<file path="config.mk">
export PLATFORM = ihp-sg13g2
export DESIGN_NAME = instr_fetch_unit
export DESIGN_NICKNAME = d
export VERILOG_FILES = /design/src/rtl/ifu_pkg.sv /design/src/rtl/ifu_fifo.sv /design/src/rtl/instr_fetch_unit.sv
export SDC_FILE = /design/constraint.sdc
export NUM_CORES = 1
export LEC_CHECK = 0
export ABC_AREA = 1
export BUFFER_PORTS_ARGS = -buffer_cell sg13g2_buf_1
export CORE_ASPECT_RATIO = 1.25
export CORE_UTILIZATION = 29
export CTS_CLUSTER_DIAMETER = 50
export DETAILED_ROUTE_END_ITERATION = 12
export PLACE_DENSITY = 0.59
export SLEW_MARGIN = 10
export SYNTH_ARGS = -nofsm -noshare
export SYNTH_HDL_FRONTEND = slang
export SYNTH_SLANG_ARGS = --single-unit
</file>
<file path="constraint.sdc">
create_clock -name clk -period 3.3 [get_ports clk]
set_clock_uncertainty 0.05 [all_clocks]
set_input_delay 0.33 -clock clk [delete_from_list [all_inputs] [get_ports clk]]
set_output_delay 0.33 -clock clk [all_outputs]
set_load 0.05 [all_outputs]
</file>
<file path="src/rtl/ifu_pkg.sv">
// Shared constants and types for the instruction fetch unit: fetch FSM states,
// the prefetch FIFO entry layout and the PC stride.
package ifu_pkg;

  localparam logic [31:0] NOP_INSTR = 32'h0000_0013;
  localparam logic [31:0] PC_STEP   = 32'd4;

  typedef enum logic [1:0] {
    IDLE  = 2'd0,
    RUN   = 2'd1,
    FLUSH = 2'd2
  } state_t;

  typedef struct packed {
    logic [31:0] instr;
    logic [31:0] pc;
  } fetch_entry_t;

endpackage

</file>
<file path="src/rtl/ifu_fifo.sv">
// Synchronous prefetch FIFO of fetch entries with single-cycle flush and
// occupancy count. DEPTH must be a power of two so the pointers wrap naturally.
module ifu_fifo
  import ifu_pkg::*;
#(
  parameter int DEPTH = 2,
  localparam int AW = $clog2(DEPTH),
  localparam int CW = $clog2(DEPTH + 1)
) (
  input  logic          clk,
  input  logic          rst_n,
  input  logic          flush,
  input  logic          push,
  input  logic          pop,
  input  fetch_entry_t  wdata,
  output fetch_entry_t  rdata,
  output logic [CW-1:0] count,
  output logic          empty
);

  fetch_entry_t  mem [DEPTH];
  logic [AW-1:0] rd_ptr;
  logic [AW-1:0] wr_ptr;
  logic          full;
  logic          do_push;
  logic          do_pop;

  assign full    = (count == CW'(DEPTH));
  assign empty   = (count == '0);
  assign do_pop  = pop && !empty && !flush;
  // A push into a full FIFO is only legal when the head leaves in the same cycle.
  assign do_push = push && !flush && (!full || do_pop);

  always_ff @(posedge clk or negedge rst_n) begin
    if (!rst_n) begin
      rd_ptr <= '0;
      wr_ptr <= '0;
      count  <= '0;
    end else if (flush) begin
      rd_ptr <= '0;
      wr_ptr <= '0;
      count  <= '0;
    end else begin
      if (do_push) wr_ptr <= wr_ptr + 1'b1;
      if (do_pop)  rd_ptr <= rd_ptr + 1'b1;
      count <= count + CW'(do_push) - CW'(do_pop);
    end
  end

  always_ff @(posedge clk) begin
    if (do_push) mem[wr_ptr] <= wdata;
  end

  assign rdata = mem[rd_ptr];

  always_ff @(posedge clk) begin
    if (rst_n && !flush) assert (!(push && full && !do_pop));
  end

endmodule

</file>
<file path="src/rtl/instr_fetch_unit.sv">
// Instruction fetch unit: PC sequencing, imem request/response tracking, prefetch
// buffering and redirect flush. IFU_MISALIGN_TRAP_EN enables the misaligned-target trap.
module instr_fetch_unit
  import ifu_pkg::*;
#(
  parameter logic [31:0] RESET_PC   = 32'h0000_0000,
  parameter int          FIFO_DEPTH = 2,
  parameter int          MAX_OUTST  = 2
) (
  input  logic        clk,
  input  logic        rst_n,
  // All channels: a transfer happens in a cycle where valid && ready; the source holds
  // its payload stable while valid && !ready. The imem response channel has no ready.
  output logic        imem_req_valid,
  input  logic        imem_req_ready,
  output logic [31:0] imem_req_addr,
  input  logic        imem_resp_valid,
  input  logic [31:0] imem_resp_data,
  input  logic        redirect_valid,
  input  logic [31:0] redirect_pc,
  output logic        instr_valid,
  input  logic        instr_ready,
  output logic [31:0] instr,
  output logic [31:0] instr_pc,
`ifdef IFU_MISALIGN_TRAP_EN
  output logic        fetch_misalign,
`endif
  output state_t      dbg_state
);

  localparam int CW = $clog2(FIFO_DEPTH + 1);
  localparam int SW = CW + 1;

  state_t        state, state_nxt;
  logic [31:0]   fetch_pc;
  logic [31:0]   pc_q;
  logic [31:0]   tgt_pc;
  logic [CW-1:0] outst, outst_eff, drop_cnt, fifo_cnt;
  logic          misalign;
  logic          req_fire;
  logic          push;
  logic          fifo_empty;
  fetch_entry_t  wdata, head;

`ifdef IFU_MISALIGN_TRAP_EN
  assign tgt_pc = redirect_pc;
  always_ff @(posedge clk or negedge rst_n) begin
    if (!rst_n)              misalign <= 1'b0;
    else if (redirect_valid) misalign <= (redirect_pc[1:0] != 2'b00);
  end
  assign fetch_misalign = misalign;
`else
  logic unused_pc_bits;
  assign unused_pc_bits = ^redirect_pc[1:0];
  assign tgt_pc   = {redirect_pc[31:2], 2'b00};
  assign misalign = 1'b0;
`endif

  // Requests still owed a response once this cycle's response is retired.
  assign outst_eff = outst - CW'(imem_resp_valid);
  assign req_fire  = imem_req_valid && imem_req_ready;
  assign push      = imem_resp_valid && !redirect_valid && (drop_cnt == '0);
  assign wdata     = '{instr: imem_resp_data, pc: pc_q};

  always_ff @(posedge clk or negedge rst_n) begin
    if (!rst_n) state <= IDLE;
    else        state <= state_nxt;
  end

  always_comb begin
    state_nxt = state;
    case (state)
      IDLE:  state_nxt = RUN;
      RUN:   if (redirect_valid && outst_eff != '0) state_nxt = FLUSH;
      FLUSH: begin
        if (redirect_valid)
          state_nxt = FLUSH;
        else if (drop_cnt == '0 || (drop_cnt == CW'(1) && imem_resp_valid))
          state_nxt = RUN;
      end
      default: state_nxt = IDLE;
    endcase
  end

  always_comb begin
    imem_req_valid = 1'b0;
    if (state != IDLE && !redirect_valid && !misalign &&
        outst < CW'(MAX_OUTST) && (SW'(outst) + SW'(fifo_cnt)) < SW'(FIFO_DEPTH))
      imem_req_valid = 1'b1;
    imem_req_addr = fetch_pc;
    instr_valid   = !fifo_empty;
    instr         = fifo_empty ? NOP_INSTR : head.instr;
    instr_pc      = fifo_empty ? 32'h0 : head.pc;
    dbg_state     = state;
  end

  // pc_q tracks the PC of the oldest request whose response will be kept.
  always_ff @(posedge clk or negedge rst_n) begin
    if (!rst_n) begin
      fetch_pc <= RESET_PC;
      pc_q     <= RESET_PC;
      outst    <= '0;
      drop_cnt <= '0;
    end else if (redirect_valid) begin
      fetch_pc <= tgt_pc;
      pc_q     <= tgt_pc;
      outst    <= outst_eff;
      drop_cnt <= outst_eff;
    end else begin
      if (req_fire) fetch_pc <= fetch_pc + PC_STEP;
      outst <= outst + CW'(req_fire) - CW'(imem_resp_valid);
      if (imem_resp_valid) begin
        if (drop_cnt != '0) drop_cnt <= drop_cnt - 1'b1;
        else                pc_q     <= pc_q + PC_STEP;
      end
    end
  end

  ifu_fifo #(.DEPTH(FIFO_DEPTH)) u_fifo (
    .clk   (clk),
    .rst_n (rst_n),
    .flush (redirect_valid),
    .push  (push),
    .pop   (instr_ready),
    .wdata (wdata),
    .rdata (head),
    .count (fifo_cnt),
    .empty (fifo_empty)
  );

endmodule

</file>
<file path="ihp-sg13g2_excerpts/config.mk">
# From ihp-sg13g2/config.mk (excerpt)
# A value set with ?= is a default, which the design's own settings replace.
export DONT_USE_CELLS += \
sg13g2_lgcp_1 \
sg13g2_sighold \
sg13g2_slgcp_1 \
sg13g2_dfrbp_2
export MIN_ROUTING_LAYER    ?= Metal2
export MAX_ROUTING_LAYER    ?= Metal5
</file>
<file path="ihp-sg13g2_excerpts/tech.lef">
# From ihp-sg13g2/lef/sg13g2_tech.lef (excerpt)
LAYER Metal2
  TYPE ROUTING ;
  DIRECTION VERTICAL ;
  PITCH 0.48 ;
  WIDTH 0.20 ;
END Metal2
LAYER Metal3
  TYPE ROUTING ;
  DIRECTION HORIZONTAL ;
  PITCH 0.42 ;
  WIDTH 0.20 ;
END Metal3
LAYER Metal4
  TYPE ROUTING ;
  DIRECTION VERTICAL ;
  PITCH 0.48 ;
  WIDTH 0.20 ;
END Metal4
LAYER Metal5
  TYPE ROUTING ;
  DIRECTION HORIZONTAL ;
  PITCH 0.42 ;
  WIDTH 0.20 ;
END Metal5
# From ihp-sg13g2/lef/sg13g2_stdcell.lef (excerpt)
SITE CoreSite
  CLASS CORE ;
  SIZE 0.48 BY 3.78 ;
END CoreSite
</file>
<file path="ihp-sg13g2_excerpts/setRC.tcl">
# From ihp-sg13g2/setRC.tcl (excerpt)
# Resistance in kohm and capacitance in pF, per um of wire. Final timing uses extracted values instead.
set_layer_rc -layer Metal2 -resistance 2.53519E-03 -capacitance 1.69121E-04
set_layer_rc -layer Metal3 -resistance 1.54329E-03 -capacitance 1.82832E-04
set_layer_rc -layer Metal4 -resistance 6.31424E-04 -capacitance 1.66454E-04
set_layer_rc -layer Metal5 -resistance 6.84051E-04 -capacitance 8.57431E-05
set_wire_rc -signal -resistance 2.07259E-03 -capacitance 1.73072E-04
set_wire_rc -clock -resistance 2.48603E-03 -capacitance 1.44812E-04
</file>
<file path="ihp-sg13g2_excerpts/cells.lib">
/* Excerpt of the cell library that the flow read, with its values unchanged. Cells: for some kinds
   of gate, the type with the most instances after synthesis of run 1. It also covers part of the
   worst setup path after layout of run 1. Some of that path's arcs have their delay table, with
   only the index points near the path's slews and loads. Further tables are examples, with their
   first few index points only. Other cells, attributes and tables are omitted. */
/* ihp-sg13g2/lib/sg13g2_stdcell_typ_1p20V_25C.lib */
library (sg13g2_stdcell_typ_1p20V_25C) {
  delay_model : table_lookup;
  capacitive_load_unit (1,pf);
  leakage_power_unit : "1pW";
  time_unit : "1ns";
  voltage_unit : "1V";
  input_threshold_pct_fall : 50;
  input_threshold_pct_rise : 50;
  nom_temperature : 25;
  nom_voltage : 1.2;
  output_threshold_pct_fall : 50;
  output_threshold_pct_rise : 50;
  slew_lower_threshold_pct_fall : 20;
  slew_lower_threshold_pct_rise : 20;
  slew_upper_threshold_pct_fall : 80;
  slew_upper_threshold_pct_rise : 80;
  operating_conditions (sg13g2_stdcell_typ_1p20V_25C) {
    process : 1;
    temperature : 25;
    voltage : 1.2;
  }
  lu_table_template (TIMING_DELAY_7x7ds1) {
    variable_1 : input_net_transition;
    variable_2 : total_output_net_capacitance;
  }
  power_lut_template (passive_POWER_7x1ds1) {
    variable_1 : input_transition_time;
  }
  cell (sg13g2_a21oi_1) {
    area : 9.072;
    cell_leakage_power : 114.477;
    pin (Y) {
      direction : "output";
      function : "!((A1*A2)+B1)";
      timing () {
        related_pin : "A1";
        timing_sense : negative_unate;
        timing_type : combinational;
        cell_rise (TIMING_DELAY_7x7ds1) {
          index_1 ("0.0186, 0.0966, 0.174, 0.3294");
          index_2 ("0.001, 0.0234");
          values ( \
            "0.0469102, 0.178703", \
            "0.0726478, 0.211162", \
            "0.0867366, 0.238452", \
            "0.104241, 0.286579" \
          );
        }
      }
    }
    pin (A1) {
      direction : "input";
      capacitance : 0.00301392;
      rise_capacitance : 0.00298592;
      fall_capacitance : 0.00304192;
    }
    pin (A2) {
      direction : "input";
      capacitance : 0.00304949;
      rise_capacitance : 0.00309582;
      fall_capacitance : 0.00300316;
    }
    pin (B1) {
      direction : "input";
      capacitance : 0.00287829;
      rise_capacitance : 0.0029488;
      fall_capacitance : 0.00280779;
    }
  }
  cell (sg13g2_dfrbpq_1) {
    area : 48.9888;
    cell_leakage_power : 510.516;
    pin (Q) {
      direction : "output";
      function : "IQ";
      timing () {
        related_pin : "CLK";
        timing_sense : non_unate;
        timing_type : rising_edge;
        cell_rise (TIMING_DELAY_7x7ds1) {
          index_1 ("0.0186, 0.0966");
          index_2 ("0.001, 0.0234");
          values ( \
            "0.156312, 0.221556", \
            "0.193883, 0.259702" \
          );
        }
      }
    }
    pin (CLK) {
      direction : "input";
      capacitance : 0.00276968;
      rise_capacitance : 0.00296935;
      fall_capacitance : 0.00253673;
      internal_power () {
        rise_power (passive_POWER_7x1ds1) {
          index_1 ("0.0186, 0.0966");
          values ( \
            "0.0110468, 0.0106605" \
          );
        }
      }
    }
    pin (D) {
      direction : "input";
      capacitance : 0.00141962;
      rise_capacitance : 0.00140953;
      fall_capacitance : 0.00142972;
    }
    pin (RESET_B) {
      direction : "input";
      capacitance : 0.00508666;
      rise_capacitance : 0.00509659;
      fall_capacitance : 0.00507838;
    }
    ff (IQ,IQN) {
      clear : "RESET_B'";
      clocked_on : "CLK";
      next_state : "D";
    }
  }
  cell (sg13g2_inv_1) {
    area : 5.4432;
    cell_leakage_power : 63.0032;
    pin (Y) {
      direction : "output";
      function : "!(A)";
    }
    pin (A) {
      direction : "input";
      capacitance : 0.00286745;
      rise_capacitance : 0.0029192;
      fall_capacitance : 0.00281571;
    }
  }
  cell (sg13g2_nand2_1) {
    area : 7.2576;
    cell_leakage_power : 81.2456;
    pin (Y) {
      direction : "output";
      function : "!(A*B)";
    }
    pin (A) {
      direction : "input";
      capacitance : 0.00288593;
      rise_capacitance : 0.00292764;
      fall_capacitance : 0.00284422;
    }
    pin (B) {
      direction : "input";
      capacitance : 0.00297812;
      rise_capacitance : 0.00309603;
      fall_capacitance : 0.0028602;
    }
  }
  cell (sg13g2_nand2_2) {
    area : 10.8864;
    pin (Y) {
      direction : "output";
      function : "!(A*B)";
      timing () {
        related_pin : "A";
        timing_sense : negative_unate;
        timing_type : combinational;
        cell_fall (TIMING_DELAY_7x7ds1) {
          index_1 ("0.0186, 0.0966");
          index_2 ("0.001, 0.0468");
          values ( \
            "0.027759, 0.128487", \
            "0.0486642, 0.169885" \
          );
        }
      }
    }
    pin (A) {
      direction : "input";
      capacitance : 0.00559162;
      rise_capacitance : 0.00568422;
      fall_capacitance : 0.00549903;
    }
    pin (B) {
      direction : "input";
      capacitance : 0.00571313;
      rise_capacitance : 0.00595231;
      fall_capacitance : 0.00547395;
    }
  }
  cell (sg13g2_nor2_2) {
    area : 10.8864;
    pin (Y) {
      direction : "output";
      function : "!(A+B)";
      timing () {
        related_pin : "B";
        timing_sense : negative_unate;
        timing_type : combinational;
        cell_rise (TIMING_DELAY_7x7ds1) {
          index_1 ("0.0186, 0.0966");
          index_2 ("0.001, 0.0234");
          values ( \
            "0.0310609, 0.0993172", \
            "0.0515849, 0.133242" \
          );
        }
      }
    }
    pin (A) {
      direction : "input";
      capacitance : 0.00580332;
      rise_capacitance : 0.0057576;
      fall_capacitance : 0.00584904;
    }
    pin (B) {
      direction : "input";
      capacitance : 0.00560432;
      rise_capacitance : 0.00575112;
      fall_capacitance : 0.00545751;
    }
  }
  cell (sg13g2_nor2b_2) {
    area : 12.7008;
    pin (Y) {
      direction : "output";
      function : "!(A+!B_N)";
      timing () {
        related_pin : "A";
        timing_sense : negative_unate;
        timing_type : combinational;
        cell_rise (TIMING_DELAY_7x7ds1) {
          index_1 ("0.0186, 0.0966");
          index_2 ("0.001, 0.0468, 0.078");
          values ( \
            "0.0307219, 0.166918, 0.257092", \
            "0.0513053, 0.202243, 0.292557" \
          );
        }
      }
    }
    pin (A) {
      direction : "input";
      capacitance : 0.00567165;
      rise_capacitance : 0.00582798;
      fall_capacitance : 0.00551533;
    }
    pin (B_N) {
      direction : "input";
      capacitance : 0.00268047;
      rise_capacitance : 0.00272502;
      fall_capacitance : 0.00263592;
    }
  }
  cell (sg13g2_o21ai_1) {
    area : 9.072;
    cell_leakage_power : 126.64;
    pin (Y) {
      direction : "output";
      function : "!((A1+A2)*B1)";
    }
    pin (A1) {
      direction : "input";
      capacitance : 0.00337155;
      rise_capacitance : 0.00346418;
      fall_capacitance : 0.00327892;
    }
    pin (A2) {
      direction : "input";
      capacitance : 0.0033406;
      rise_capacitance : 0.00352754;
      fall_capacitance : 0.00315366;
    }
    pin (B1) {
      direction : "input";
      capacitance : 0.00320963;
      rise_capacitance : 0.00329962;
      fall_capacitance : 0.00311964;
    }
  }
}
</file>
-- Cells and area after synthesis of run 1, for the excerpt's cell types
- instances and area (cell type ; count ; area of all instances (um2)):
    o21ai_1 ; 226 ; 2050.3
    nand2_1 ; 208 ; 1509.6
    dfrbpq_1 ; 194 ; 9503.8
    inv_1 ; 163 ; 887.2
    a21oi_1 ; 84 ; 762.0
    nand2_2 ; 7 ; 76.2
    nor2_2 ; 4 ; 43.5
    nor2b_2 ; 2 ; 25.4
    other types (21) ; 256 ; 2478.3
    all cells ; 1144 ; 17336.4

-- Cell delays on the worst setup path of the routed design of run 1
Extracted parasitics: loads include the wires, and delays are computed at the effective capacitance, not at the whole load.
- path kind: register to register
- clock arrival at the launching flip-flop: 0.3724 ns
- arcs (cell type ; pins ; edge in and out ; input wire delay (ns) ; slew at the input (ns) ; fanout ; output load (pF) ; arc delay (ns)):
    dfrbpq_1 ; CLK->Q ; rise->rise ; 0.0000 ; 0.0269 ; 4 ; 0.0196 ; 0.2144
    nand2_2 ; B->Y ; rise->fall ; 0.0001 ; 0.0868 ; 3 ; 0.0155 ; 0.0894
    nor2b_2 ; A->Y ; fall->rise ; 0.0001 ; 0.0664 ; 2 ; 0.0101 ; 0.0721
    nand2_2 ; A->Y ; rise->fall ; 0.0000 ; 0.0648 ; 3 ; 0.0178 ; 0.0815
    nor2b_2 ; A->Y ; fall->rise ; 0.0002 ; 0.0692 ; 3 ; 0.0178 ; 0.0974
    nand2_2 ; A->Y ; rise->fall ; 0.0002 ; 0.0942 ; 2 ; 0.0128 ; 0.0791
    nor2_2 ; B->Y ; fall->rise ; 0.0001 ; 0.0600 ; 2 ; 0.0146 ; 0.0875
    nand2_2 ; A->Y ; rise->fall ; 0.0002 ; 0.0806 ; 2 ; 0.0148 ; 0.0795
    nor2_2 ; B->Y ; fall->rise ; 0.0002 ; 0.0632 ; 2 ; 0.0114 ; 0.0779
    nand2_2 ; A->Y ; rise->fall ; 0.0001 ; 0.0687 ; 3 ; 0.0161 ; 0.0787
    nor2_2 ; B->Y ; fall->rise ; 0.0002 ; 0.0650 ; 3 ; 0.0114 ; 0.0787
    nand3_1 ; A->Y ; rise->fall ; 0.0001 ; 0.0692 ; 3 ; 0.0180 ; 0.1690
    nor3_2 ; C->Y ; fall->rise ; 0.0003 ; 0.1696 ; 5 ; 0.0208 ; 0.1817
    nand4_1 ; A->Y ; rise->fall ; 0.0002 ; 0.1746 ; 3 ; 0.0182 ; 0.2557
    nor3_2 ; C->Y ; fall->rise ; 0.0002 ; 0.2396 ; 5 ; 0.0182 ; 0.1843
    nand4_1 ; A->Y ; rise->fall ; 0.0001 ; 0.1694 ; 3 ; 0.0156 ; 0.2313
    nor3_2 ; C->Y ; fall->rise ; 0.0001 ; 0.2170 ; 6 ; 0.0281 ; 0.2315
    nand4_1 ; A->Y ; rise->fall ; 0.0005 ; 0.2248 ; 2 ; 0.0073 ; 0.1698
    a21oi_1 ; A1->Y ; fall->rise ; 0.0000 ; 0.1450 ; 1 ; 0.0039 ; 0.1002
    nand2_1 ; A->Y ; rise->fall ; 0.0000 ; 0.0715 ; 1 ; 0.0039 ; 0.0593
    nand2_1 ; A->Y ; fall->rise ; 0.0000 ; 0.0429 ; 1 ; 0.0018 ; 0.0317
- arrival time: 3.0259 ns
- required time: 3.5086 ns
- setup slack: 0.4827 ns

==> results of run 1 <==
## worst reg2reg max path, stage by stage, from the launching register on
cell,delay [ns]
dfrbpq_1,0.21
nand2_2,0.09
nor2b_2,0.07
nand2_2,0.08
nor2b_2,0.10
nand2_2,0.08
nor2_2,0.09
nand2_2,0.08
nor2_2,0.08
nand2_2,0.08
nor2_2,0.08
nand3_1,0.17
nor3_2,0.18
nand4_1,0.26
nor3_2,0.18
nand4_1,0.23
nor3_2,0.23
nand4_1,0.17
a21oi_1,0.10
nand2_1,0.06
nand2_1,0.03
## through the flow
stage          total power, uW  setup slack, ns  instance area [sq um]  instances
6_report                  8783           0.4827                  21250       1525
5_1_grt                   9256          0.07734                  21250       1525
4_1_cts                   8872           0.5019                  21250       1525
3_5_place_dp              6650           0.5003                  19740       1474
3_3_place_gp              6600           0.5910                  19740       1474
2_1_floorplan             6054           0.6801                  18250       1270
## worst max path at each step
stage,startpoint,end,depth (start not counted)
final,imem_req_addr[3]$_DFFE_PN0P_,imem_req_addr[31]$_DFFE_PN0P_,20
after global routing,imem_req_addr[2]$_DFFE_PN0P_,imem_req_addr[31]$_DFFE_PN0P_,20
after CTS,imem_req_addr[2]$_DFFE_PN0P_,imem_req_addr[31]$_DFFE_PN0P_,21
after detailed placement,imem_req_addr[2]$_DFFE_PN0P_,imem_req_addr[31]$_DFFE_PN0P_,21
after global placement,pc_q[2]$_DFFE_PN0P_,pc_q[31]$_DFFE_PN0P_,16
after floorplan,imem_req_addr[3]$_DFFE_PN0P_,imem_req_addr[31]$_DFFE_PN0P_,21
## cells in the final DEF (no fill, tap or decap), drive strengths merged
cell,synthesis,routed
buf,72,325
o21ai,226,226
nand2,215,215
dfrbpq,194,194
inv,164,166
tiehi,1,124
a21oi,84,84
a22oi,52,52
nand3,43,43
nor2,26,26
xnor2,17,17
nor3,14,14
nand2b,8,8
nand4,7,7
xor2,6,6
nand3b,4,4
tielo,1,4
nor2b,4,4
a21o,2,2
nor4,1,1
and3,1,1
and2,1,1
or2,1,1
## sequential cells by signal (all words and copies together) (netlist names)
name and flops:
u_fifo.mem 124, imem_req_addr 30, pc_q 30, dbg_state 2
drop_cnt 2, outst 2, u_fifo.count 2, u_fifo.rd_ptr 1
u_fifo.wr_ptr 1
## per-layer routing
metal	vias to the layer above	global-route usage
Metal1	4549	-
Metal2	3762	0.1466
Metal3	77	0.1037
Metal4	0	0.0006155
Metal5	-	0
## kinds of logic after synthesis
logic type | after synthesis | synth area share
xor+xnor | 23 | 0.01926
other cells | 2 | 0.0008373
buf+inv | 236 | 0.08216
simple gates | 325 | 0.1533
flops | 194 | 0.5482
compound gates | 364 | 0.1962
## power by group
| part | switching [uW] | internal, uW |
|---|---|---|
| Sequential | 319 | 4370 |
| Combinational | 1360 | 548 |
| Clock | 742 | 1440 |
## area by class of cell
class / count / area (sq um) / share of cell area
Multi-Input combinational cell: 712 / 6396 / 0.3010
Inverter: 164 / 894.5 / 0.04209
Clock buffer: 49 / 1504 / 0.07078
Clock inverter: 2 / 10.89 / 0.0005123
Timing Repair Buffer: 276 / 2012 / 0.09469
Sequential cell: 194 / 9504 / 0.4472
Tie cell: 128 / 929.0 / 0.04372
==> flow_metrics.env, run 1 <==
export IMPL_path_buf_inv=0
export IMPL_synthTopCellsByArea="dfrbpq_1 (55%), o21ai_1 (12%), nand2_1 (8.7%)"
export IMPL_place_gp_congestion=0.5093
export IMPL_min_period_ns=2.817
export IMPL_dp_hpwl_um=28310
export IMPL_grt_setup_unrepaired="no"
export IMPL_cp_required_ns=3.51
export IMPL_path_class="reg2reg"
export IMPL_ctsHtreeMaxLevel=5
export IMPL_wl_per_cell_um=23.65
export IMPL_slew_violations=0
export IMPL_syn_area_sq_um=17340
export IMPL_cap_viol_max_count=0
export IMPL_drv_fanout=1
export IMPL_die_y_um=308.4
export IMPL_highest_signal_layer="Metal4"
export IMPL_synthToLayoutAreaGrowth_pct=22.56
export IMPL_finalSetupViolations=0
export IMPL_min_delay_start="imem_resp_data[5]"
export IMPL_firstDrtPassIters=4
export IMPL_violations="max-fanout violations"
export IMPL_grt_pass1_vias=8838
export IMPL_fin_nets=1595
export IMPL_crit_fanout=6
export IMPL_grt_max_degree=17
export IMPL_tightest_slew_ns=0.3654
export IMPL_start_util=0.2958
export IMPL_relSlewSlack=0.8543
export IMPL_crit_path_end_kind="flop"
export IMPL_dieWidth_um=253.7
export IMPL_hold_violations=0
export IMPL_startpoint_type="flop"
export IMPL_path_cells="nand2_2, nor2b_2, nand2_2, nor2b_2, nand2_2, nor2_2, nand2_2, nor2_2, nand2_2, nor2_2, nand3_1, nor3_2, nand4_1, nor3_2, nand4_1, nor3_2, nand4_1, a21oi_1, nand2_1, nand2_1"
export IMPL_cts_sinks=194
export IMPL_cts_tree="done"
export IMPL_tap_cells=0
export IMPL_clockRootBuffer="buf_8"
export IMPL_min_path_type="in2reg"
export IMPL_track_usage=0.06162
export IMPL_core_sq_um=58610
export IMPL_status="finished, violations left"
export IMPL_cts_setup_buffers=0
export IMPL_synth_area_per_cell_sq_um=15.16
export IMPL_setup_tns_ns=0
export IMPL_synth_top_cell_area_share=0.5482
export IMPL_gr_total_overflow=0
export IMPL_antenna_cells=0
export IMPL_clock_path_buffers=3
export IMPL_synth_yosys_seq_area_share=0.5482
export IMPL_yosysTopAreaCell="dfrbpq_1"
export IMPL_synth_ff_type="dfrbpq_1"
export IMPL_slowest_delay_ns=0.26
export IMPL_dieArea_sq_um=78230
export IMPL_yosys_warnings=1
export IMPL_postRouteAntennaNets=0
export IMPL_clkTransAtPathRegs_ns=0.03
export IMPL_worstReg2RegStart="imem_req_addr[3]$_DFFE_PN0P_"
export IMPL_hold_path_endpoint="u_fifo.mem[0][37]$_DFFE_PP_"
export IMPL_worst_path_max_delay_cell="nand4_1"
export IMPL_viasPerCell=5.500
export IMPL_rows=71
export IMPL_r2r_end="imem_req_addr[31]$_DFFE_PN0P_"
export IMPL_ys_top_cells_by_count="o21ai_1 (226), nand2_1 (208), dfrbpq_1 (194)"
export IMPL_cts_resized=0
export IMPL_grt_pass1_wl_um=56510
export IMPL_dr_wl_metal3_um=17030
export IMPL_drt_first_iter_violations=240
export IMPL_ioPinCount=170
export IMPL_whs_ns=0.09403
export IMPL_ys_ff_latch=194
export IMPL_antenna_found_initial=0
export IMPL_wl_metal2_um=18560
export IMPL_p_per_area_nw_per_um2=413.3
export IMPL_io_buffers=163
export IMPL_crit_top_cell="nand2_2"
export IMPL_drive_gt1_frac=0.04918
export IMPL_crit_family="simple AND/OR/NAND/NOR gates"
export IMPL_static_leakage_power_uw=2.419
export IMPL_r2r_cells=20
export IMPL_drc=0
export IMPL_nFillCells=3835
export IMPL_clkLatencyLatePin_ns=0.38
export IMPL_routed_wl_um=36060
export IMPL_fmax_ghz=0.3550
export IMPL_cts_made_buffers=49
export IMPL_worstPathArrival_ns=3.03
export IMPL_hold_depth=3
export IMPL_post_route_util=0.3625
export IMPL_synth_most_common_cell="o21ai_1"
export IMPL_dr_total_vias=8388
export IMPL_vdd_drop_max_mv=3.035
export IMPL_synth_cell_types=29
export IMPL_metal4_length_um=476
export IMPL_fin_crit_sh=0.8537
export IMPL_r2r_setup_slack_ns=0.48
export IMPL_syn_inst=1144
export IMPL_holdBufCountCts=0
No activity file was read; power rests on OpenSTA's default activity.
==> run 2: changes to the inputs <==
Settings changed: ABC_AREA 1 to default.
==> run 2 against run 1 <==
  * The flow still finishes with violations (max-fanout violations)
  * Critical path depth fell by 14
  * Wire length grew 3.6%
  * Global-route usage up 0.054 points
  * Worst hold slack lost 0.011 ns
  * Setup slack better by 0.59 ns
  * Flip-flop and latch count is the same
  * Power is 4.2% lower
  * Core utilization is 0.86 points lower
  * Register-to-register slack improved by 0.66 ns
  * Largest cell class unchanged
==> flow_metrics.env, run 2 <==
export IMPL_syn_inst=960
export IMPL_firstDrtPassIters=4
export IMPL_status="finished, violations left"
export IMPL_multi_input_area_sq_um=7366
export IMPL_clkLatencyLatePin_ns=0.38
export IMPL_synth_ff_type="dfrbpq_1"
export IMPL_grt_setup_unrepaired="no"
export IMPL_vdd_drop_max_mv=3.615
export IMPL_dieArea_sq_um=79750
export IMPL_setup_ws_ns=1.078
export IMPL_min_delay_start="redirect_pc[4]"
export IMPL_largest_register_ffs=124
export IMPL_yosysTopAreaCell="dfrbpq_1"
export IMPL_layout_commonest_cell="buf_1"
export IMPL_crit_path_end_kind="primary output"
export IMPL_io_buffers=163
export IMPL_cp_startpoint="u_fifo.count[1]$_DFF_PN0_"
export IMPL_metal4_length_um=585
export IMPL_synthToLayoutAreaGrowth_pct=20.02
export IMPL_clkTransAtPathRegs_ns=0.03
export IMPL_viasPerCell=5.710
export IMPL_dieWidth_um=256.1
export IMPL_yosys_warnings=1
export IMPL_r2r_setup_slack_ns=1.14
export IMPL_crit_fanout=8
export IMPL_worstReg2RegStart="drop_cnt[0]$_DFFE_PN0P_"
export IMPL_seq_area_sq_um=9504
export IMPL_tightest_slew_ns=0.5559
export IMPL_postRouteAntennaNets=0
export IMPL_p_per_area_nw_per_um2=395.7
export IMPL_antenna_cells=0
export IMPL_pwr_share_clk=0.259
export IMPL_routed_wl_um=37360
export IMPL_intPower_uw=6465
export IMPL_core_sq_um=60090
export IMPL_largest_register="u_fifo.mem"
export IMPL_ys_top_cells_by_count="dfrbpq_1 (194), mux2_1 (126), nand2_1 (116)"
export IMPL_nFillCells=3822
export IMPL_drc=0
export IMPL_min_path_type="in2reg"
export IMPL_place_gp_congestion=0.5180
export IMPL_wl_metal2_um=19620
export IMPL_cp_required_ns=2.92
export IMPL_hold_violations=0
export IMPL_dpl_cell_count=1250
export IMPL_synth_yosys_seq_area_share=0.5362
export IMPL_dr_total_vias=7429
export IMPL_start_util=0.2949
export IMPL_cts_setup_buffers=0
export IMPL_cts_made_buffers=49
export IMPL_final_cell_mix="buf_1 (243), dfrbpq_1 (194), mux2_1 (126)"
export IMPL_p_sw_frac=0.2315
export IMPL_drv_fanout=1
export IMPL_track_usage=0.06216
export IMPL_synthTopCellsByArea="dfrbpq_1 (54%), mux2_1 (13%), nand2_1 (4.8%)"
export IMPL_worstPathArrival_ns=1.84
export IMPL_startpoint_type="flop"
export IMPL_rows=72
export IMPL_clock_path_buffers=3
export IMPL_synth_most_common_cell="dfrbpq_1"
export IMPL_pwr_share_seq=0.552
export IMPL_violations="max-fanout violations"
export IMPL_fmax_ghz=0.4500
export IMPL_cts_sinks=194
export IMPL_tap_cells=0
export IMPL_ctsHtreeMaxLevel=5
export IMPL_antenna_found_initial=0
export IMPL_power_switching_uw=1949
export IMPL_grt_max_degree=17
export IMPL_fin_nets=1371
export IMPL_dp_hpwl_um=29540
export IMPL_die_y_um=311.4
export IMPL_min_period_ns=2.222
export IMPL_slew_violations=0
export IMPL_wl_per_cell_um=28.72
export IMPL_dr_wl_metal3_um=17160
export IMPL_cts_tree="done"
export IMPL_grt_pass1_vias=7831
export IMPL_final_cell_count_no_fill=1301
export IMPL_synth_cell_types=33
export IMPL_cap_viol_max_count=0
export IMPL_fin_crit_sh=0.6734
export IMPL_path_class="reg2out"
export IMPL_grt_pass1_wl_um=56970
export IMPL_holdBufCountCts=0
export IMPL_clockRootBuffer="buf_8"
export IMPL_ys_ff_latch=194
export IMPL_static_leakage_power_uw=2.535
export IMPL_syn_area_sq_um=17720
export IMPL_cts_resized=0
export IMPL_finalSetupViolations=0
export IMPL_pwr_share_comb=0.189
export IMPL_gr_total_overflow=0
export IMPL_place_ws_ns=0.8248
export IMPL_drt_first_iter_violations=387
export IMPL_synth_area_per_cell_sq_um=18.46
export IMPL_synth_top_cell_area_share=0.5362
export IMPL_relSlewSlack=0.7783
export IMPL_drive_gt1_frac=0.04996
export IMPL_ioPinCount=170
export IMPL_setup_tns_ns=0
## run 2: power groups by stage
stage | logic (uW) | clock network (uW) | registers (uW)
floorplan | 1200 | 0 | 4650
global placement | 1580 | 0 | 4660
detailed placement | 1600 | 0 | 4690
CTS | 1620 | 2230 | 4660
global route | 1760 | 2320 | 4730
finish | 1590 | 2180 | 4650
## run 2: cell families (layout without fill, tap and decap cells)
| kind of cell | after synthesis | in the layout | synth area share |
|---|---|---|---|
| flops | 194 | 194 | 0.5362 |
| mux | 127 | 127 | 0.1301 |
| xor+xnor | 38 | 38 | 0.03112 |
| buf+inv | 105 | 320 | 0.04730 |
| compound gates | 137 | 137 | 0.07176 |
| other cells | 2 | 128 | 0.0008190 |
| simple gates | 357 | 357 | 0.1826 |
## run 2: stage by stage
step	utilization	hold slack, ns	area (sq um)	total power [uW]
floorplan	-	0.2490	18640	5847
global placement	0.3288	0.2585	19760	6245
detailed placement	0.3288	0.2596	19760	6288
CTS	0.3540	0.04668	21270	8498
global route	0.3540	0.05165	21270	8810
finish	0.3540	0.08267	21270	8417
## run 2: critical path: stages (launching register included)
cell and delay (ns):
dfrbpq_1 0.24, nor2_1 0.33, buf_1 0.25, buf_1 0.17
buf_1 0.19, a21oi_1 0.07, buf_1 0.21
## run 2: per-layer routing
metal / part of all wire / GRT usage / vias up
Metal5: 0 / 0 / -
Metal1: - / - / 3999
Metal3: 0.46 / 0.1016 / 89
Metal4: 0.016 / 0.0002671 / 0
Metal2: 0.53 / 0.1511 / 3341
## run 2: worst paths after layout
kind / endpoint / cells past startpoint
max reg2reg: u_fifo.mem[0][34]$_DFFE_PP_ / 7
max in group asynchronous: dbg_state[1]$_DFFE_PN0P_ / 4
min reg2reg: u_fifo.mem[0][18]$_DFFE_PP_ / 1
min: pc_q[4]$_DFFE_PN0P_ / 3
min in group asynchronous: pc_q[11]$_DFFE_PN0P_ / 1
max: instr_pc[4] / 6
## run 2: final cells by class
class | instances | share of cell area
flip-flops and latches | 194 | 0.4468
multi-input cells | 659 | 0.3463
repair buffers | 252 | 0.08768
clock buffers | 49 | 0.07071
tie cells | 128 | 0.04367
inverters | 17 | 0.004350
clock inverters | 2 | 0.0005118
==> run 3: changes to the inputs <==
Settings changed: PLACE_DENSITY 0.59 to 0.61.
Clock period 3.3 ns to 1.93 ns, I/O delays scaled along.
==> run 3 against run 2 <==
  * The flow still finishes with violations (max-fanout violations)
  * Worst hold slack got worse by 0.070 ns
  * Count of clock-buffer cells in the layout stayed put
  * Power up 73%
  * Sequential power is 71% higher
  * Flip-flop and latch count stayed put
  * Global-route usage is 0.14 points higher
  * Register-to-register slack worse by 0.81 ns
  * Die area did not move
  * Core utilization rose by 2.1 points
  * Sequential share of layout area fell by 2.5 points
  * Combinational power increased by 81%
  * Critical path type unchanged
==> flow_metrics.env, run 3 (same netlist as run 2, synthesis figures left out) <==
export IMPL_dr_total_vias=7769
export IMPL_die_y_um=311.4
export IMPL_layout_commonest_cell="buf_1"
export IMPL_drt_first_iter_violations=460
export IMPL_finalSetupViolations=0
export IMPL_viasPerCell=5.646
export IMPL_firstDrtPassIters=5
export IMPL_relSlewSlack=0.8101
export IMPL_dp_hpwl_um=29280
export IMPL_seq_area_sq_um=9504
export IMPL_cts_tree="done"
export IMPL_grt_pass1_vias=8179
export IMPL_io_buffers=163
export IMPL_place_ws_ns=0.3164
export IMPL_worstPathArrival_ns=1.44
export IMPL_violations="max-fanout violations"
export IMPL_ctsHtreeMaxLevel=5
export IMPL_drv_fanout=1
export IMPL_largest_register="u_fifo.mem"
export IMPL_path_class="reg2out"
export IMPL_clkTransAtPathRegs_ns=0.03
export IMPL_startpoint_type="flop"
export IMPL_clkLatencyLatePin_ns=0.38
export IMPL_wl_per_cell_um=27.55
export IMPL_clockRootBuffer="buf_8"
export IMPL_post_route_util=0.3753
export IMPL_track_usage=0.06355
export IMPL_hold_violations=0
export IMPL_synthToLayoutAreaGrowth_pct=27.24
export IMPL_min_path_type="in2reg"
export IMPL_clock_path_buffers=3
export IMPL_p_per_area_nw_per_um2=645.4
export IMPL_start_util=0.2949
export IMPL_gr_total_overflow=0
export IMPL_core_sq_um=60090
export IMPL_cts_setup_buffers=0
export IMPL_crit_fanout=8
export IMPL_routed_wl_um=37910
export IMPL_setup_ws_ns=0.2426
export IMPL_largest_register_ffs=124
export IMPL_static_leakage_power_uw=2.489
export IMPL_tightest_slew_ns=0.4761
export IMPL_status="finished, violations left"
export IMPL_vdd_drop_max_mv=6.711
export IMPL_antenna_found_initial=0
export IMPL_fmax_ghz=0.5926
export IMPL_setup_tns_ns=0
export IMPL_multi_input_area_sq_um=7370
export IMPL_nFillCells=3723
export IMPL_place_gp_congestion=0.5065
export IMPL_grt_pass1_wl_um=57980
export IMPL_tap_cells=0
export IMPL_fin_nets=1446
export IMPL_cap_viol_max_count=0
export IMPL_final_cell_mix="buf_1 (234), dfrbpq_1 (194), mux2_1 (126)"
export IMPL_drive_gt1_frac=0.06686
export IMPL_min_period_ns=1.687
export IMPL_antenna_cells=0
export IMPL_cts_made_buffers=49
export IMPL_dieWidth_um=256.1
export IMPL_drc=0
export IMPL_grt_setup_unrepaired="no"
export IMPL_rows=72
export IMPL_dieArea_sq_um=79750
export IMPL_postRouteAntennaNets=0
export IMPL_grt_max_degree=17
export IMPL_slew_violations=0
export IMPL_crit_path_end_kind="primary output"
export IMPL_fin_crit_sh=0.8743
export IMPL_cts_sinks=194
export IMPL_ioPinCount=170
export IMPL_cp_required_ns=1.69
-- run 3: changes by cell type in the layout (fill, tap and decap cells not counted), sizes merged --
cell | before | now
buf | 301 | 318
dlygate4sd3 | 0 | 58
-- run 3: through the flow --
| step | hold WS [ns] | instances | power (uW) | area [sq um] |
|---|---|---|---|---|
| 2_1_floorplan | 0.2400 | 1086 | 9997 | 18640 |
| 3_3_place_gp | 0.2583 | 1267 | 10780 | 20090 |
| 3_5_place_dp | 0.2600 | 1267 | 10850 | 20090 |
| 4_1_cts | 0.00006556 | 1376 | 14690 | 22550 |
| 5_1_grt | 0.003199 | 1376 | 15230 | 22550 |
| 6_report | 0.01229 | 1376 | 14550 | 22550 |
-- run 3: final cells by class --
type	count	area share
clock buffer	49	0.06670
multi-input combinational	659	0.3268
tie	128	0.04119
clock inverter	2	0.0004827
sequential	194	0.4214
inverter	17	0.004103
timing repair buffer	327	0.1393
-- run 3: metal layers --
| metal | wire [um] | track usage | up-vias |
|---|---|---|---|
| Metal5 | 0 | 0 | - |
| Metal4 | 568 | 0.0006410 | 0 |
| Metal3 | 17140 | 0.1021 | 103 |
| Metal2 | 20200 | 0.1563 | 3502 |
| Metal1 | - | - | 4164 |
-- run 3: path summary, 6_finish.rpt --
| path | from | to | slack [ns] | cells after the start |
|---|---|---|---|---|
| max | u_fifo.rd_ptr$_DFFE_PN0P_ | instr[10] | 0.24 | 6 |
| min | redirect_pc[16] | pc_q[16]$_DFFE_PN0P_ | 0.01 | 3 |
| max reg2reg | imem_req_addr[2]$_DFFE_PN0P_ | imem_req_addr[31]$_DFFE_PN0P_ | 0.33 | 6 |
| min reg2reg | u_fifo.mem[1][55]$_DFFE_PP_ | u_fifo.mem[1][55]$_DFFE_PP_ | 0.26 | 1 |
| max in group asynchronous | rst_n | imem_req_addr[31]$_DFFE_PN0P_ | 1.23 | 3 |
| min in group asynchronous | rst_n | pc_q[13]$_DFFE_PN0P_ | 0.07 | 1 |
-- run 3: where the power goes --
group,switching [uW],internal [uW]
Sequential,585,7380
Clock,1250,2470
Combinational,1520,1360
-- run 3: repair_timing --
item,in CTS,in global routing
endpoints found under the setup margin,51,0
endpoints found under the hold margin,104,0
gates resized for setup,1,0
hold buffers,58,0
-- run 3: critical path, stage by stage, from the launching register on --
cell	delay (ns)
dfrbpq_1	0.29
buf_8	0.14
buf_2	0.11
buf_1	0.15
nand2_1	0.07
a21oi_1	0.08
buf_1	0.22
